$ cat config.mk
export PLATFORM = asap7
export DESIGN_NAME = sfr_master
export DESIGN_NICKNAME = d
export VERILOG_FILES = /design/src/rtl/sfr_master.sv
export SDC_FILE = /design/constraint.sdc
export NUM_CORES = 1
export LEC_CHECK = 0
export ABC_AREA = 1
export BUFFER_PORTS_ARGS = -buffer_cell BUFx2_ASAP7_75t_R
export CAP_MARGIN = 25
export CORE_UTILIZATION = 57
export CORNER = TC
export DETAILED_ROUTE_END_ITERATION = 8
export PLACE_DENSITY = 0.92
export SLEW_MARGIN = 20
export SYNTH_ARGS = -nofsm -noshare
export SYNTH_HDL_FRONTEND = slang
export SYNTH_SLANG_ARGS = --single-unit
$ cat constraint.sdc
# times in ps, capacitances in fF
create_clock -name clk -period 760 [get_ports clk]
set_input_delay 152 -clock clk [delete_from_list [all_inputs] [get_ports clk]]
set_output_delay 152 -clock clk [all_outputs]
set_load 1 [all_outputs]
$ cat src/rtl/sfr_master.sv
// Command/response bridge onto a simple SFR bus (address, write_data, we, re, read_data).
// Define SFR_MASTER_WRITE_VERIFY_EN to read back and compare every write.
module sfr_master #(
  parameter int ADDR_WIDTH   = 8,
  parameter int DATA_WIDTH   = 8,
  parameter int READ_LATENCY = 1
) (
  input  logic                  clk,
  input  logic                  reset,
  input  logic                  cmd_valid,
  output logic                  cmd_ready,
  input  logic                  cmd_write,
  input  logic [ADDR_WIDTH-1:0] cmd_addr,
  input  logic [DATA_WIDTH-1:0] cmd_wdata,
  output logic                  rsp_valid,
  input  logic                  rsp_ready,
  output logic                  rsp_write,
  output logic [DATA_WIDTH-1:0] rsp_rdata,
  output logic                  rsp_error,
  output logic [ADDR_WIDTH-1:0] address,
  output logic [DATA_WIDTH-1:0] write_data,
  output logic                  we,
  output logic                  re,
  input  logic [DATA_WIDTH-1:0] read_data
);

  typedef enum logic [2:0] {
    S_IDLE   = 3'd0,
    S_WRITE  = 3'd1,
    S_READ   = 3'd2,
    S_VERIFY = 3'd3,
    S_RESP   = 3'd4
  } state_e;

  // Counter reload: re is held for cnt_q+1 cycles.
  localparam logic [3:0] LAT_LAST = 4'(READ_LATENCY - 1);

  state_e                state_q;
  logic [3:0]            cnt_q;
  logic                  cmd_ready_q;
  logic                  rsp_valid_q;
  logic                  rsp_write_q;
  logic [DATA_WIDTH-1:0] rsp_rdata_q;
  logic [ADDR_WIDTH-1:0] address_q;
  logic [DATA_WIDTH-1:0] write_data_q;
  logic                  we_q;
  logic                  re_q;
`ifdef SFR_MASTER_WRITE_VERIFY_EN
  logic                  rsp_error_q;
`endif

  // Transaction FSM with all bus and response outputs registered.
  always_ff @(posedge clk or posedge reset) begin
    if (reset) begin
      state_q      <= S_IDLE;
      cnt_q        <= 4'd0;
      cmd_ready_q  <= 1'b0;
      rsp_valid_q  <= 1'b0;
      rsp_write_q  <= 1'b0;
      rsp_rdata_q  <= '0;
      address_q    <= '0;
      write_data_q <= '0;
      we_q         <= 1'b0;
      re_q         <= 1'b0;
`ifdef SFR_MASTER_WRITE_VERIFY_EN
      rsp_error_q  <= 1'b0;
`endif
    end else begin
      case (state_q)
        S_IDLE: begin
          if (cmd_valid && cmd_ready_q) begin
            cmd_ready_q  <= 1'b0;
            address_q    <= cmd_addr;
            write_data_q <= cmd_wdata;
            rsp_write_q  <= cmd_write;
            if (cmd_write) begin
              state_q <= S_WRITE;
              we_q    <= 1'b1;
            end else begin
              state_q <= S_READ;
              re_q    <= 1'b1;
              cnt_q   <= LAT_LAST;
            end
          end else begin
            cmd_ready_q <= 1'b1;
          end
        end
        S_WRITE: begin
          we_q <= 1'b0;
`ifdef SFR_MASTER_WRITE_VERIFY_EN
          state_q <= S_VERIFY;
          re_q    <= 1'b1;
          cnt_q   <= LAT_LAST;
`else
          state_q     <= S_RESP;
          rsp_valid_q <= 1'b1;
          rsp_rdata_q <= '0;
`endif
        end
        S_READ: begin
          if (cnt_q == 4'd0) begin
            re_q        <= 1'b0;
            rsp_rdata_q <= read_data;
            rsp_valid_q <= 1'b1;
            state_q     <= S_RESP;
          end else begin
            cnt_q <= cnt_q - 4'd1;
          end
        end
`ifdef SFR_MASTER_WRITE_VERIFY_EN
        S_VERIFY: begin
          if (cnt_q == 4'd0) begin
            re_q        <= 1'b0;
            rsp_rdata_q <= read_data;
            rsp_error_q <= (read_data != write_data_q);
            rsp_valid_q <= 1'b1;
            state_q     <= S_RESP;
          end else begin
            cnt_q <= cnt_q - 4'd1;
          end
        end
`endif
        S_RESP: begin
          // Ready is raised on retirement, so the next acceptance is one edge later.
          if (rsp_ready) begin
            rsp_valid_q <= 1'b0;
            cmd_ready_q <= 1'b1;
            state_q     <= S_IDLE;
          end else begin
            rsp_valid_q <= 1'b1;
          end
        end
        default: begin
          state_q     <= S_IDLE;
          we_q        <= 1'b0;
          re_q        <= 1'b0;
          rsp_valid_q <= 1'b0;
          cmd_ready_q <= 1'b0;
        end
      endcase
    end
  end

  assign cmd_ready  = cmd_ready_q;
  assign rsp_valid  = rsp_valid_q;
  assign rsp_write  = rsp_write_q;
  assign rsp_rdata  = rsp_rdata_q;
  assign address    = address_q;
  assign write_data = write_data_q;
  assign we         = we_q;
  assign re         = re_q;
`ifdef SFR_MASTER_WRITE_VERIFY_EN
  assign rsp_error  = rsp_error_q;
`else
  assign rsp_error  = 1'b0;
`endif

endmodule

Word-level counts from Yosys, hierarchy flattened
Cells that the tools add are included.
{"block": "op_classes", "add_sub_neg": 1, "mul": 0, "n_div": 0, "n_lt_le_gt_ge": 0, "eq_ne": 9, "n_shift": 0, "muxes": 24, "n_bitwise": 4, "n_reduce_logical": 16}
{"cell": "case mux 8 bit (2 select lines)", "count": 1}
{"cell": "two-way mux 4 bit", "count": 3}
{"cell": "inequality test 2 bit, second input constant", "count": 6}
{"cell": "case mux 3 bit (4 select lines)", "count": 1}
{"cell": "two-way mux 1 bit", "count": 9}
{"cell": "two-way mux 3 bit", "count": 3}
{"cell": "two-way mux 8 bit", "count": 1}
{"cell": "case mux 4 bit (2 select lines)", "count": 1}
{"cell": "AND reduction 2 bit", "count": 4}
{"cell": "AND reduction 4 bit", "count": 2}
{"cell": "case mux 1 bit (3 select lines)", "count": 2}
{"cell": "AND reduction 3 bit", "count": 2}
{"cell": "OR reduction 2 bit", "count": 3}
{"cell": "logical NOT 4 bit", "count": 1}
{"cell": "NOT 1 bit", "count": 4}
{"cell": "case mux 1 bit (4 select lines)", "count": 1}
{"cell": "nonzero test 2 bit", "count": 2}
{"cell": "subtractor 4 x 1 -> 4 bit, second input constant", "count": 1}
{"cell": "== test 3 x 1 -> 1 bit, second input constant", "count": 1}
{"cell": "== test 3 x 2 -> 1 bit, second input constant", "count": 1}
{"cell": "== test 3 bit, second input constant", "count": 1}
{"cell": "logical NOT 3 bit", "count": 1}
{"cell": "two-way mux 2 bit", "count": 1}
{"cell": "case mux 1 bit (2 select lines)", "count": 1}
{"cell": "logical AND 1 bit", "count": 1}
{"block": "totals", "reg_bits": 36, "latch_bits": 0, "ramBits": 0, "romBits": 0, "in_bits": 29, "output_inout_bits": 30, "elab_cells": 64, "n_memories": 0}

Logic depth before layout (Yosys ltp)
Gate-level depths: netlist of the first run.
{"block": "depth", "word_depth": 4, "ltp_mapped": 7, "ltp_nobuf": 6}

Worst setup path before layout of the first run
No wires, ideal clock.
{"block": "synth_timing", "path_type": "input to register", "from": "input cmd_valid", "to": "register we_q, in the netlist we", "setup_time_ps": 28.4, "arrival_time_ps": 259.0, "required_time_ps": 731.6, "setup_slack_ps": 472.6, "cell_stages": 6, "n_path_buf": 2, "path_cell_list": "AND2x2 BUFx6f BUFx6f OAI21x1 OAI21x1 OAI21x1"}
{"block": "synth_between", "elab_chain_cells": 3}
{"element": "start, declared", "line": "10", "source": "input logic cmd_valid,"}
{"element": "logical AND 1 bit", "line": "71", "source": "if (cmd_valid && cmd_ready_q) begin"}
{"element": "inequality test 2 bit (no source line)"}
{"element": "AND reduction 3 bit (no source line)"}
{"element": "end signal, assigned", "line": "63", "source": "we_q <= 1'b0;"}
{"element": "end signal, assigned", "line": "78", "source": "we_q <= 1'b1;"}
{"element": "end signal, assigned", "line": "89", "source": "we_q <= 1'b0;"}
{"element": "end, declared", "line": "46", "source": "logic we_q;"}
Every way passes these cells.
A chain may end at the register's enable or synchronous reset.

Worst setup path in the final report of the first run
{"block": "layout_timing", "from": "register cmd_ready_q, in the netlist cmd_ready", "to": "output cmd_ready"}
{"element": "start, declared", "line": "40", "source": "logic cmd_ready_q;"}
{"element": "start signal, assigned", "line": "57", "source": "cmd_ready_q <= 1'b0;"}
{"element": "start signal, assigned", "line": "72", "source": "cmd_ready_q <= 1'b0;"}
{"element": "start signal, assigned", "line": "85", "source": "cmd_ready_q <= 1'b1;"}
{"element": "end, declared", "line": "11", "source": "output logic cmd_ready,"}
No word-level cell between the ends.

==> impl_summary.log, run 1 <==
[metrics] status: complete, no violations
[metrics] cts-stage hold buffer count: 0
[metrics] cts bufs inserted: 5
[metrics] most numerous cell in the Yosys netlist: INVx1_ASAP7_75t_R
[metrics] commonest register cell after synthesis: DFFASRHQNx1_ASAP7_75t_R
[metrics] area share of the largest cell type after synthesis: 0.509
[metrics] vias in the first global route: 1,836
[metrics] length of the first detailed-routing pass in iterations: 3
[metrics] syn avg cell area: 0.147 sq um
[metrics] synthesized cell area: 26.8 sq um
[metrics] final setup violation count: 0
[metrics] via count: 1,843
[metrics] number of vias per cell after detailed routing: 5.60
[metrics] Max-cap violations: 0
[metrics] critical path fanouts, max: 2
[metrics] startpoint type of the worst setup path: register
[metrics] Die Height: 8.86 um
[metrics] count of warnings emitted by yosys: 1
[metrics] critical path data arrival time: 162 ps
[metrics] average wire per standard cell: 1.36 um
[metrics] clock slew seen by the registers of the worst setup and hold paths: 33 ps
[metrics] horizontal extent of the die: 8.86 um
[metrics] TritonCTS clock tree: done
[metrics] Non-Filler Instances: 329
[metrics] buffer levels on the longest clock path: 2
[metrics] Fin. Hold Viols: 0
[metrics] RSZ-0062 raised after global routing: no
[metrics] type of the worst min-delay path: register to register
[metrics] most used standard cells in the synthesized netlist: 37 x INVx1_ASAP7_75t_R, 36 x DFFASRHQNx1_ASAP7_75t_R, 17 x AO21x1_ASAP7_75t_R, 17 x OAI21x1_ASAP7_75t_R
[metrics] Post CTS Setup Buffer Count: 0
[metrics] top achievable clock speed: 3180 MHz
[metrics] port buffer count: 57
[metrics] normalized max-slew margin: 0.671
[metrics] final setup TNS: 0 ps
[metrics] Net count, final: 307
[metrics] minimum clock period: 314 ps
[metrics] layout cell share with drive strength beyond 1: 0.287
[metrics] proportion of synthesized chip area in sequential cells: 0.509
[metrics] post-route antenna net violation count: 0
[metrics] ys async rst share: 1.00
[metrics] critical path required time: 608 ps
[metrics] half-perimeter wire length after detailed placement: 351 um
[metrics] total global routing track utilization: 0.0758
[metrics] n_diodes: 0
[metrics] critical path endpoint category: primary output
[metrics] count of clock tree sinks: 36
[metrics] cell type contributing the most total cell area after synthesis: DFFASRHQNx1_ASAP7_75t_R
[metrics] final worst-path cycle share: 0.414
[metrics] post-cts repair resize count: 0
[metrics] largest clock skew in the final design: 4.95 ps
[metrics] highest ir drop seen on vdd: 2.37 mV
[metrics] max-slew violation total from the final report: 0
[metrics] count of placed standard cells including taps: 321
[metrics] Seq cells post-synth: 36
[metrics] global-route wire length before repair: 758 um
[metrics] Tot Pwr: 0.000295 W
[metrics] Pwr Density: 8630 nW/um^2
[metrics] routed wire length: 448 um
[metrics] clock network latency to the later pin of the worst-skew pair: 52 ps
[metrics] Worst-Margin Slew: 105 ps
[metrics] layout-stage area growth over the synthesis result: 27.6%
[metrics] largest net degree at the start of global routing: 37
[metrics] number of remaining DRC errors: 0
[metrics] cell at the root of the clock tree: BUFx2_ASAP7_75t_R
[metrics] leakage power total: 21.1 nW
[metrics] cell count after synthesis: 183
[metrics] standard-cell row count: 25
[metrics] synth unique cells: 25
[metrics] CORE AREA: 45.9 sq um
[metrics] cells taking the most area after synthesis: DFFASRHQNx1_ASAP7_75t_R 51%, OAI21x1_ASAP7_75t_R 7.4%, INVx1_ASAP7_75t_R 6.0%, AO21x1_ASAP7_75t_R 5.5%, AND3x1_ASAP7_75t_R 5.2%
[metrics] initial core utilization: 0.584
[metrics] hold slack final: 54.7 ps
[metrics] Worst Path Class, Setup: register to primary output
[metrics] Detailed Route Iter0 Violations: 35
[metrics] H-tree depth reported by CTS: 2
[metrics] IO Pins: 59
[metrics] DIE AREA: 78.5 sq um
[metrics] internal reg-to-reg setup slack: 481 ps
[metrics] final weighted congestion in routability-driven placement: 0.530
[metrics] gr ovfl total: 0
## worst paths after layout
kind / start / end / cells past startpoint
max: cmd_ready / cmd_ready / 2
min: rsp_rdata[7] / rsp_rdata[7] / 1
max reg2reg: state_q[0] / rsp_rdata[2] / 5
min reg2reg: rsp_rdata[7] / rsp_rdata[7] / 1
max in group asynchronous: reset / cnt_q[1] / 3
min in group asynchronous: reset / write_data[6] / 3
## kinds of logic after synthesis
logic type	after synthesis	synth area share
flops	36	0.509
other cells	2	0.00326
buf+inv	46	0.0935
simple gates	55	0.221
compound gates	44	0.173
## critical path, cell delays in order (launching register included)
cell and delay (ps):
DFFASRHQNx1_ASAP7_75t_R 70, INVx1_ASAP7_75t_R 19, BUFx2_ASAP7_75t_R 22
## layout make-up
cell class / instances / area (sq um)
sequential: 36 / 13.6
fill: 208 / 11.7
multi-input combinational: 99 / 10.6
timing repair buffer: 58 / 4.24
inverter: 41 / 1.98
tie: 37 / 1.62
tap: 50 / 1.46
clock buffer: 7 / 0.612
clock inverter: 1 / 0.0875
## power by group
group	total, W	switching, W	leakage [nW]	internal, W
clock network	0.0000311	0.0000181	0.750	0.0000130
logic	0.000156	0.0000943	14.3	0.0000621
registers	0.000108	0.0000176	5.99	0.0000902
total	0.000295	0.000130	21.1	0.000165
## registers in the layout, indices dropped and copies added, names as in the netlist
| signal | cells |
|---|---|
| rsp_valid | 1 |
| we | 1 |
| cmd_ready | 1 |
| rsp_rdata | 8 |
| write_data | 8 |
| re | 1 |
| state_q | 3 |
| address | 8 |
| rsp_write | 1 |
| cnt_q | 4 |
## stage by stage
| step | util | setup WS (ps) | area [sq um] |
|---|---|---|---|
| after floorplan | - | 473 | 28.3 |
| after global placement | 0.730 | 429 | 33.5 |
| after detailed placement | 0.730 | 425 | 33.5 |
| after CTS | 0.745 | 445 | 34.2 |
| after global routing | 0.745 | 439 | 34.2 |
| final | 0.745 | 446 | 34.2 |
## placed cells by master, fill, tap and decap left out, types with 2 or more instances in the layout
master / instances
AND3x1_ASAP7_75t_R: 16
AO21x1_ASAP7_75t_R: 17
AOI21x1_ASAP7_75t_R: 10
BUFx2_ASAP7_75t_R: 63
DFFASRHQNx1_ASAP7_75t_R: 36
INVx1_ASAP7_75t_R: 37
INVx4_ASAP7_75t_R: 2
NAND2x1_ASAP7_75t_R: 16
NAND2x2_ASAP7_75t_R: 2
NAND3x1_ASAP7_75t_R: 2
NAND3x2_ASAP7_75t_R: 3
NOR2x1_ASAP7_75t_R: 10
NOR2x2_ASAP7_75t_R: 2
OAI21x1_ASAP7_75t_R: 17
TIEHIx1_ASAP7_75t_R: 36
## metal layers
metal  up-vias  GRT usage  wire length (um)
M4          42     0.0328                58
M3         129      0.147               208
M7           -          0                 0
M6           0          0                 0
M5           0     0.0354                33
M2         956      0.158               147
M1         716          -                 -
No activity file was read; power rests on OpenSTA's default activity.
==> run 2: changes to the inputs <==
Settings changed: ABC_AREA 1 to 0, CORE_UTILIZATION 57 to 47, PLACE_DENSITY 0.92 to 0.83.
Clock period 760 ps to 261 ps, I/O delays scaled along.
==> impl_summary.log, run 2 <==
[metrics] M4 GRT Util: 0.0347
[metrics] count of warnings emitted by yosys: 1
[metrics] count of clock tree sinks: 36
[metrics] most used standard cells in the synthesized netlist: 37 x INVx1_ASAP7_75t_R, 36 x DFFASRHQNx1_ASAP7_75t_R, 26 x NAND2x1_ASAP7_75t_R
[metrics] syn avg cell area: 0.149 sq um
[metrics] commonest non-fill, non-tap cell in the layout: BUFx2_ASAP7_75t_R
[metrics] gr ovfl total: 0
[metrics] endpoint of the most critical register-to-register path: write_data[5]
[metrics] synthesized cell area: 26.1 sq um
[metrics] worst setup margin: 14.1 ps
[metrics] horizontal extent of the die: 9.45 um
[metrics] TritonCTS clock tree: done
[metrics] global route hottest layer: M2
[metrics] initial core utilization: 0.484
[metrics] cell type contributing the most total cell area after synthesis: DFFASRHQNx1_ASAP7_75t_R
[metrics] critical path endpoint category: register
[metrics] post-route antenna net violation count: 0
[metrics] final weighted congestion in routability-driven placement: 0.519
[metrics] global-route M2 utilization: 0.141
[metrics] routed wire length: 453 um
[metrics] Seq cells post-synth: 36
[metrics] post-cts repair resize count: 0
[metrics] Crit. Startpoint: state_q[0]
[metrics] most numerous cell in the Yosys netlist: INVx1_ASAP7_75t_R
[metrics] type of the worst min-delay path: input port to register
[metrics] count of cells along the worst hold path: 3
[metrics] max-slew violation total from the final report: 0
[metrics] area share of the largest cell type after synthesis: 0.523
[metrics] vias in the first global route: 1,700
[metrics] port buffer count: 57
[metrics] Die Height: 9.45 um
[metrics] layout-stage area growth over the synthesis result: 27.7%
[metrics] critical path required time: 296 ps
[metrics] cells taking the most area after synthesis: DFFASRHQNx1_ASAP7_75t_R 52%, NAND2x1_ASAP7_75t_R 8.7%, OA21x2_ASAP7_75t_R 8.6%, INVx1_ASAP7_75t_R 6.2%, OAI21x1_ASAP7_75t_R 4.0%
[metrics] cell at the root of the clock tree: BUFx2_ASAP7_75t_R
[metrics] length of the first detailed-routing pass in iterations: 3
[metrics] leakage power total: 22.7 nW
[metrics] minimum clock period: 247 ps
[metrics] total global routing track utilization: 0.0656
[metrics] CORE AREA: 53.9 sq um
[metrics] clock slew seen by the registers of the worst setup and hold paths: 30 ps
[metrics] Worst Path Class, Setup: register to register
[metrics] number of vias per cell after detailed routing: 5.43
[metrics] largest net degree at the start of global routing: 37
[metrics] final setup violation count: 0
[metrics] Max-cap violations: 0
[metrics] Critical R2R Launch: state_q[0]
[metrics] clock network latency to the later pin of the worst-skew pair: 51 ps
[metrics] pre-CTS worst setup slack: 13.1 ps
[metrics] Tot Pwr: 0.000717 W
[metrics] hold slack final: 17.3 ps
[metrics] largest clock skew in the final design: 4.44 ps
[metrics] RSZ-0062 raised after global routing: no
[metrics] startpoint of the worst hold path: read_data[1]
[metrics] startpoint type of the worst setup path: register
[metrics] layout cell share with drive strength beyond 1: 0.379
[metrics] count of placed standard cells including taps: 317
[metrics] half-perimeter wire length after detailed placement: 352 um
[metrics] Detailed Route Iter0 Violations: 24
[metrics] proportion of synthesized chip area in sequential cells: 0.523
[metrics] cell count after synthesis: 175
[metrics] internal reg-to-reg setup slack: 14 ps
[metrics] status: complete, no violations
[metrics] critical path fanouts, max: 34
[metrics] final setup TNS: 0 ps
[metrics] cts-stage hold buffer count: 0
[metrics] global routing usage on M3: 0.116
[metrics] normalized max-slew margin: 0.666
[metrics] H-tree depth reported by CTS: 2
[metrics] number of cell instances on the worst register-to-register path: 5
[metrics] Pwr Density: 21,500 nW/um^2
[metrics] number of remaining DRC errors: 0
[metrics] global-route wire length before repair: 741 um
[metrics] highest ir drop seen on vdd: 4.74 mV
[metrics] commonest register cell after synthesis: DFFASRHQNx1_ASAP7_75t_R
[metrics] DIE AREA: 89.3 sq um
[metrics] Net count, final: 301
[metrics] final worst-path cycle share: 0.946
[metrics] IO Pins: 59
[metrics] capture endpoint of the worst hold path: rsp_rdata[1]
[metrics] top achievable clock speed: 4050 MHz
[metrics] Fin. Hold Viols: 0
[metrics] via count: 1,770
[metrics] Non-Filler Instances: 326
[metrics] cts bufs inserted: 5
[metrics] standard-cell row count: 27
[metrics] critical path data arrival time: 282 ps
[metrics] synth unique cells: 29
[metrics] Worst-Margin Slew: 107 ps
[metrics] most frequent cells in the layout: 62 x BUFx2_ASAP7_75t_R, 37 x INVx1_ASAP7_75t_R, 36 x DFFASRHQNx1_ASAP7_75t_R, 36 x TIEHIx1_ASAP7_75t_R, 26 x NAND2x1_ASAP7_75t_R
[metrics] ys async rst share: 1.00
[metrics] n_diodes: 0
[metrics] buffer levels on the longest clock path: 2
[metrics] average wire per standard cell: 1.39 um
run 2: changes by cell type in the layout (fill, tap and decap cells not counted), sizes merged, moves of 8 or more:
cell   change
AND3      -14
AO21      -13
OAI21      -8
OA21      +22
AOI21      -9
NAND2      +8
NOR2       -9
BUF        +8
run 2: cell families after synthesis:
| logic type | Yosys count | share of synthesized area |
|---|---|---|
| DFF | 36 | 0.523 |
| buffers and inverters | 49 | 0.126 |
| and+or+nand+nor | 45 | 0.166 |
| AOI/OAI and AO/OA | 43 | 0.182 |
| other | 2 | 0.00335 |
run 2: what timing repair did:
item	4_1_cts	5_1_grt
endpoints found under the hold margin	0	0
setup buffers	0	2
endpoints found under the setup margin	0	1
run 2: report_power, final:
group / switching [W] / internal, W / total, W
combinational: 0.000147 / 0.000176 / 0.000324
sequential: 0.0000505 / 0.000248 / 0.000299
clock: 0.0000492 / 0.0000451 / 0.0000942
run 2: how the worst max path moves through the flow:
| stage | to | slack [ps] | depth (start not counted) |
|---|---|---|---|
| detailed placement | rsp_rdata[7] | 13 | 5 |
| finish | write_data[5] | 14 | 5 |
| global route | re | 0.3 | 5 |
| CTS | re | 11 | 5 |
| floorplan | rsp_rdata[0] | 36 | 5 |
| global placement | rsp_rdata[7] | 18 | 5 |
run 2: final cells by class:
| type | count | area [sq um] |
|---|---|---|
| clock buffers | 7 | 0.714 |
| fillers | 317 | 20.6 |
| well taps | 54 | 1.57 |
| tie cells | 37 | 1.62 |
| multi-input cells | 88 | 9.07 |
| flip-flops and latches | 36 | 13.6 |
| inverters | 38 | 1.69 |
| repair buffers | 66 | 5.00 |
run 2: routing by layer:
metal  up-vias  wire length, um  share of wire
M2         925              164           0.36
M4          29               53           0.12
M7           -                0              0
M5           0               29          0.064
M6           0                0              0
M1         700                -              -
M3         116              205           0.45
run 2: metrics by stage:
stage	area (sq um)	utilization
final	33.3	0.618
after global routing	33.3	0.618
after CTS	33.1	0.614
after detailed placement	32.4	0.601
after global placement	32.4	0.601
after floorplan	27.6	-
run 2: critical path, stage by stage (launching register included):
cell	delay [ps]
DFFASRHQNx1_ASAP7_75t_R	91
NAND3x2_ASAP7_75t_R	20
OR3x1_ASAP7_75t_R	35
BUFx6f_ASAP7_75t_R	32
NAND2x1_ASAP7_75t_R	21
OA21x2_ASAP7_75t_R	23
==> run 3: changes to the inputs <==
Settings changed: CORE_UTILIZATION 47 to 53, GPL_TIMING_DRIVEN set to 0, PLACE_DENSITY 0.83 to 0.88.
Clock period 261 ps to 266 ps, I/O delays scaled along.
==> impl_summary.log, run 3 (synthesized netlist as in run 2, its figures left out) <==
[metrics] DIE AREA: 81.3 sq um
[metrics] leakage power total: 24.5 nW
[metrics] Fin. Hold Viols: 0
[metrics] startpoint type of the worst setup path: register
[metrics] final worst-path cycle share: 0.909
[metrics] buffer levels on the longest clock path: 2
[metrics] Worst Path Class, Setup: register to register
[metrics] cell at the root of the clock tree: BUFx2_ASAP7_75t_R
[metrics] count of placed standard cells including taps: 317
[metrics] cts bufs inserted: 5
[metrics] type of the worst min-delay path: input port to register
[metrics] horizontal extent of the die: 9.02 um
[metrics] half-perimeter wire length after detailed placement: 355 um
[metrics] final weighted congestion in routability-driven placement: 0.521
[metrics] average wire per standard cell: 1.39 um
[metrics] CORE AREA: 47.0 sq um
[metrics] clock network latency to the later pin of the worst-skew pair: 52 ps
[metrics] normalized max-slew margin: 0.522
[metrics] critical path fanouts, max: 8
[metrics] Post CTS Setup Buffer Count: 0
[metrics] Non-Filler Instances: 325
[metrics] initial core utilization: 0.555
[metrics] largest net degree at the start of global routing: 37
[metrics] Net count, final: 303
[metrics] layout cell share with drive strength beyond 1: 0.389
[metrics] via count: 1,774
[metrics] vias in the first global route: 1,723
[metrics] RSZ-0062 raised after global routing: no
[metrics] number of remaining DRC errors: 0
[metrics] final setup violation count: 0
[metrics] layout-stage area growth over the synthesis result: 30.2%
[metrics] max-slew violation total from the final report: 0
[metrics] number of cell instances on the worst register-to-register path: 5
[metrics] standard-cell row count: 25
[metrics] critical path data arrival time: 275 ps
[metrics] final setup TNS: 0 ps
[metrics] global-route wire length before repair: 763 um
[metrics] top achievable clock speed: 4130 MHz
[metrics] count of clock tree sinks: 36
[metrics] H-tree depth reported by CTS: 2
[metrics] total global routing track utilization: 0.0747
[metrics] port buffer count: 57
[metrics] gr ovfl total: 0
[metrics] Worst-Margin Slew: 153 ps
[metrics] post-route antenna net violation count: 0
[metrics] post-cts repair resize count: 0
[metrics] n_diodes: 0
[metrics] Die Height: 9.02 um
[metrics] Max-cap violations: 0
[metrics] cts-stage hold buffer count: 0
[metrics] minimum clock period: 242 ps
[metrics] critical path endpoint category: register
[metrics] clock slew seen by the registers of the worst setup and hold paths: 33 ps
[metrics] TritonCTS clock tree: done
[metrics] count of cells along the worst hold path: 3
[metrics] status: complete, no violations
[metrics] most frequent cells in the layout: 66 x BUFx2_ASAP7_75t_R, 36 x INVx1_ASAP7_75t_R, 36 x DFFASRHQNx1_ASAP7_75t_R, 36 x TIEHIx1_ASAP7_75t_R, 26 x NAND2x1_ASAP7_75t_R
[metrics] hold slack final: 16.3 ps
[metrics] highest ir drop seen on vdd: 4.48 mV
[metrics] largest clock skew in the final design: 4.97 ps
[metrics] Pwr Density: 21,400 nW/um^2
[metrics] critical path required time: 299 ps
[metrics] length of the first detailed-routing pass in iterations: 3
[metrics] Detailed Route Iter0 Violations: 32
[metrics] commonest non-fill, non-tap cell in the layout: BUFx2_ASAP7_75t_R
[metrics] routed wire length: 452 um
[metrics] IO Pins: 59
[metrics] number of vias per cell after detailed routing: 5.46
-- run 3: final timing paths --
path,startpoint,to,slack [ps]
min in group asynchronous,reset,address[1],30
max,cnt_q[1],rsp_rdata[4],24
max in group asynchronous,reset,state_q[2],201
min,read_data[6],rsp_rdata[6],16
max reg2reg,cnt_q[1],rsp_rdata[4],24
min reg2reg,rsp_rdata[6],rsp_rdata[6],55
-- run 3: critical path: stages, from the launching register on --
cell	delay (ps)
DFFASRHQNx1_ASAP7_75t_R	75
AND4x1_ASAP7_75t_R	50
AND4x1_ASAP7_75t_R	34
BUFx2_ASAP7_75t_R	35
NAND2x1_ASAP7_75t_R	17
OAI21x1_ASAP7_75t_R	10
-- run 3: final cells by class --
cell class	count	area, sq um
Sequential cell	36	13.6
Fill cell	262	13.1
Multi-Input combinational cell	88	9.07
Timing Repair Buffer	57	4.16
Inverter	38	1.71
Tie cell	37	1.62
Buffer	11	1.59
Tap cell	50	1.46
Clock buffer	7	0.642
Clock inverter	1	0.0729
-- run 3: routing by layer --
metal,wire length (um),share of wire,track usage,up-vias
M1,-,-,-,705
M2,162,0.36,0.166,935
M3,212,0.47,0.138,101
M4,52,0.12,0.0370,33
M5,24,0.053,0.0289,0
M6,0,0,0,0
M7,0,0,0,-
-- run 3: power by group --
group          leakage [nW]  switching, W  internal [W]
clock network         0.793     0.0000519     0.0000400
logic                  17.5      0.000153      0.000191
registers              6.25     0.0000461      0.000243
total                  24.5      0.000251      0.000474
-- run 3: metrics by stage --
stage | total power [W] | utilization | cell area [sq um] | setup slack (ps)
finish | 0.000725 | 0.722 | 34.0 | 24.1
global route | 0.000755 | 0.722 | 34.0 | 17.4
detailed placement | 0.000640 | 0.707 | 33.2 | 27.4
global placement | 0.000635 | 0.707 | 33.2 | 29.7
CTS | 0.000729 | 0.722 | 34.0 | 25.6
floorplan | 0.000541 | - | 27.6 | 41.3
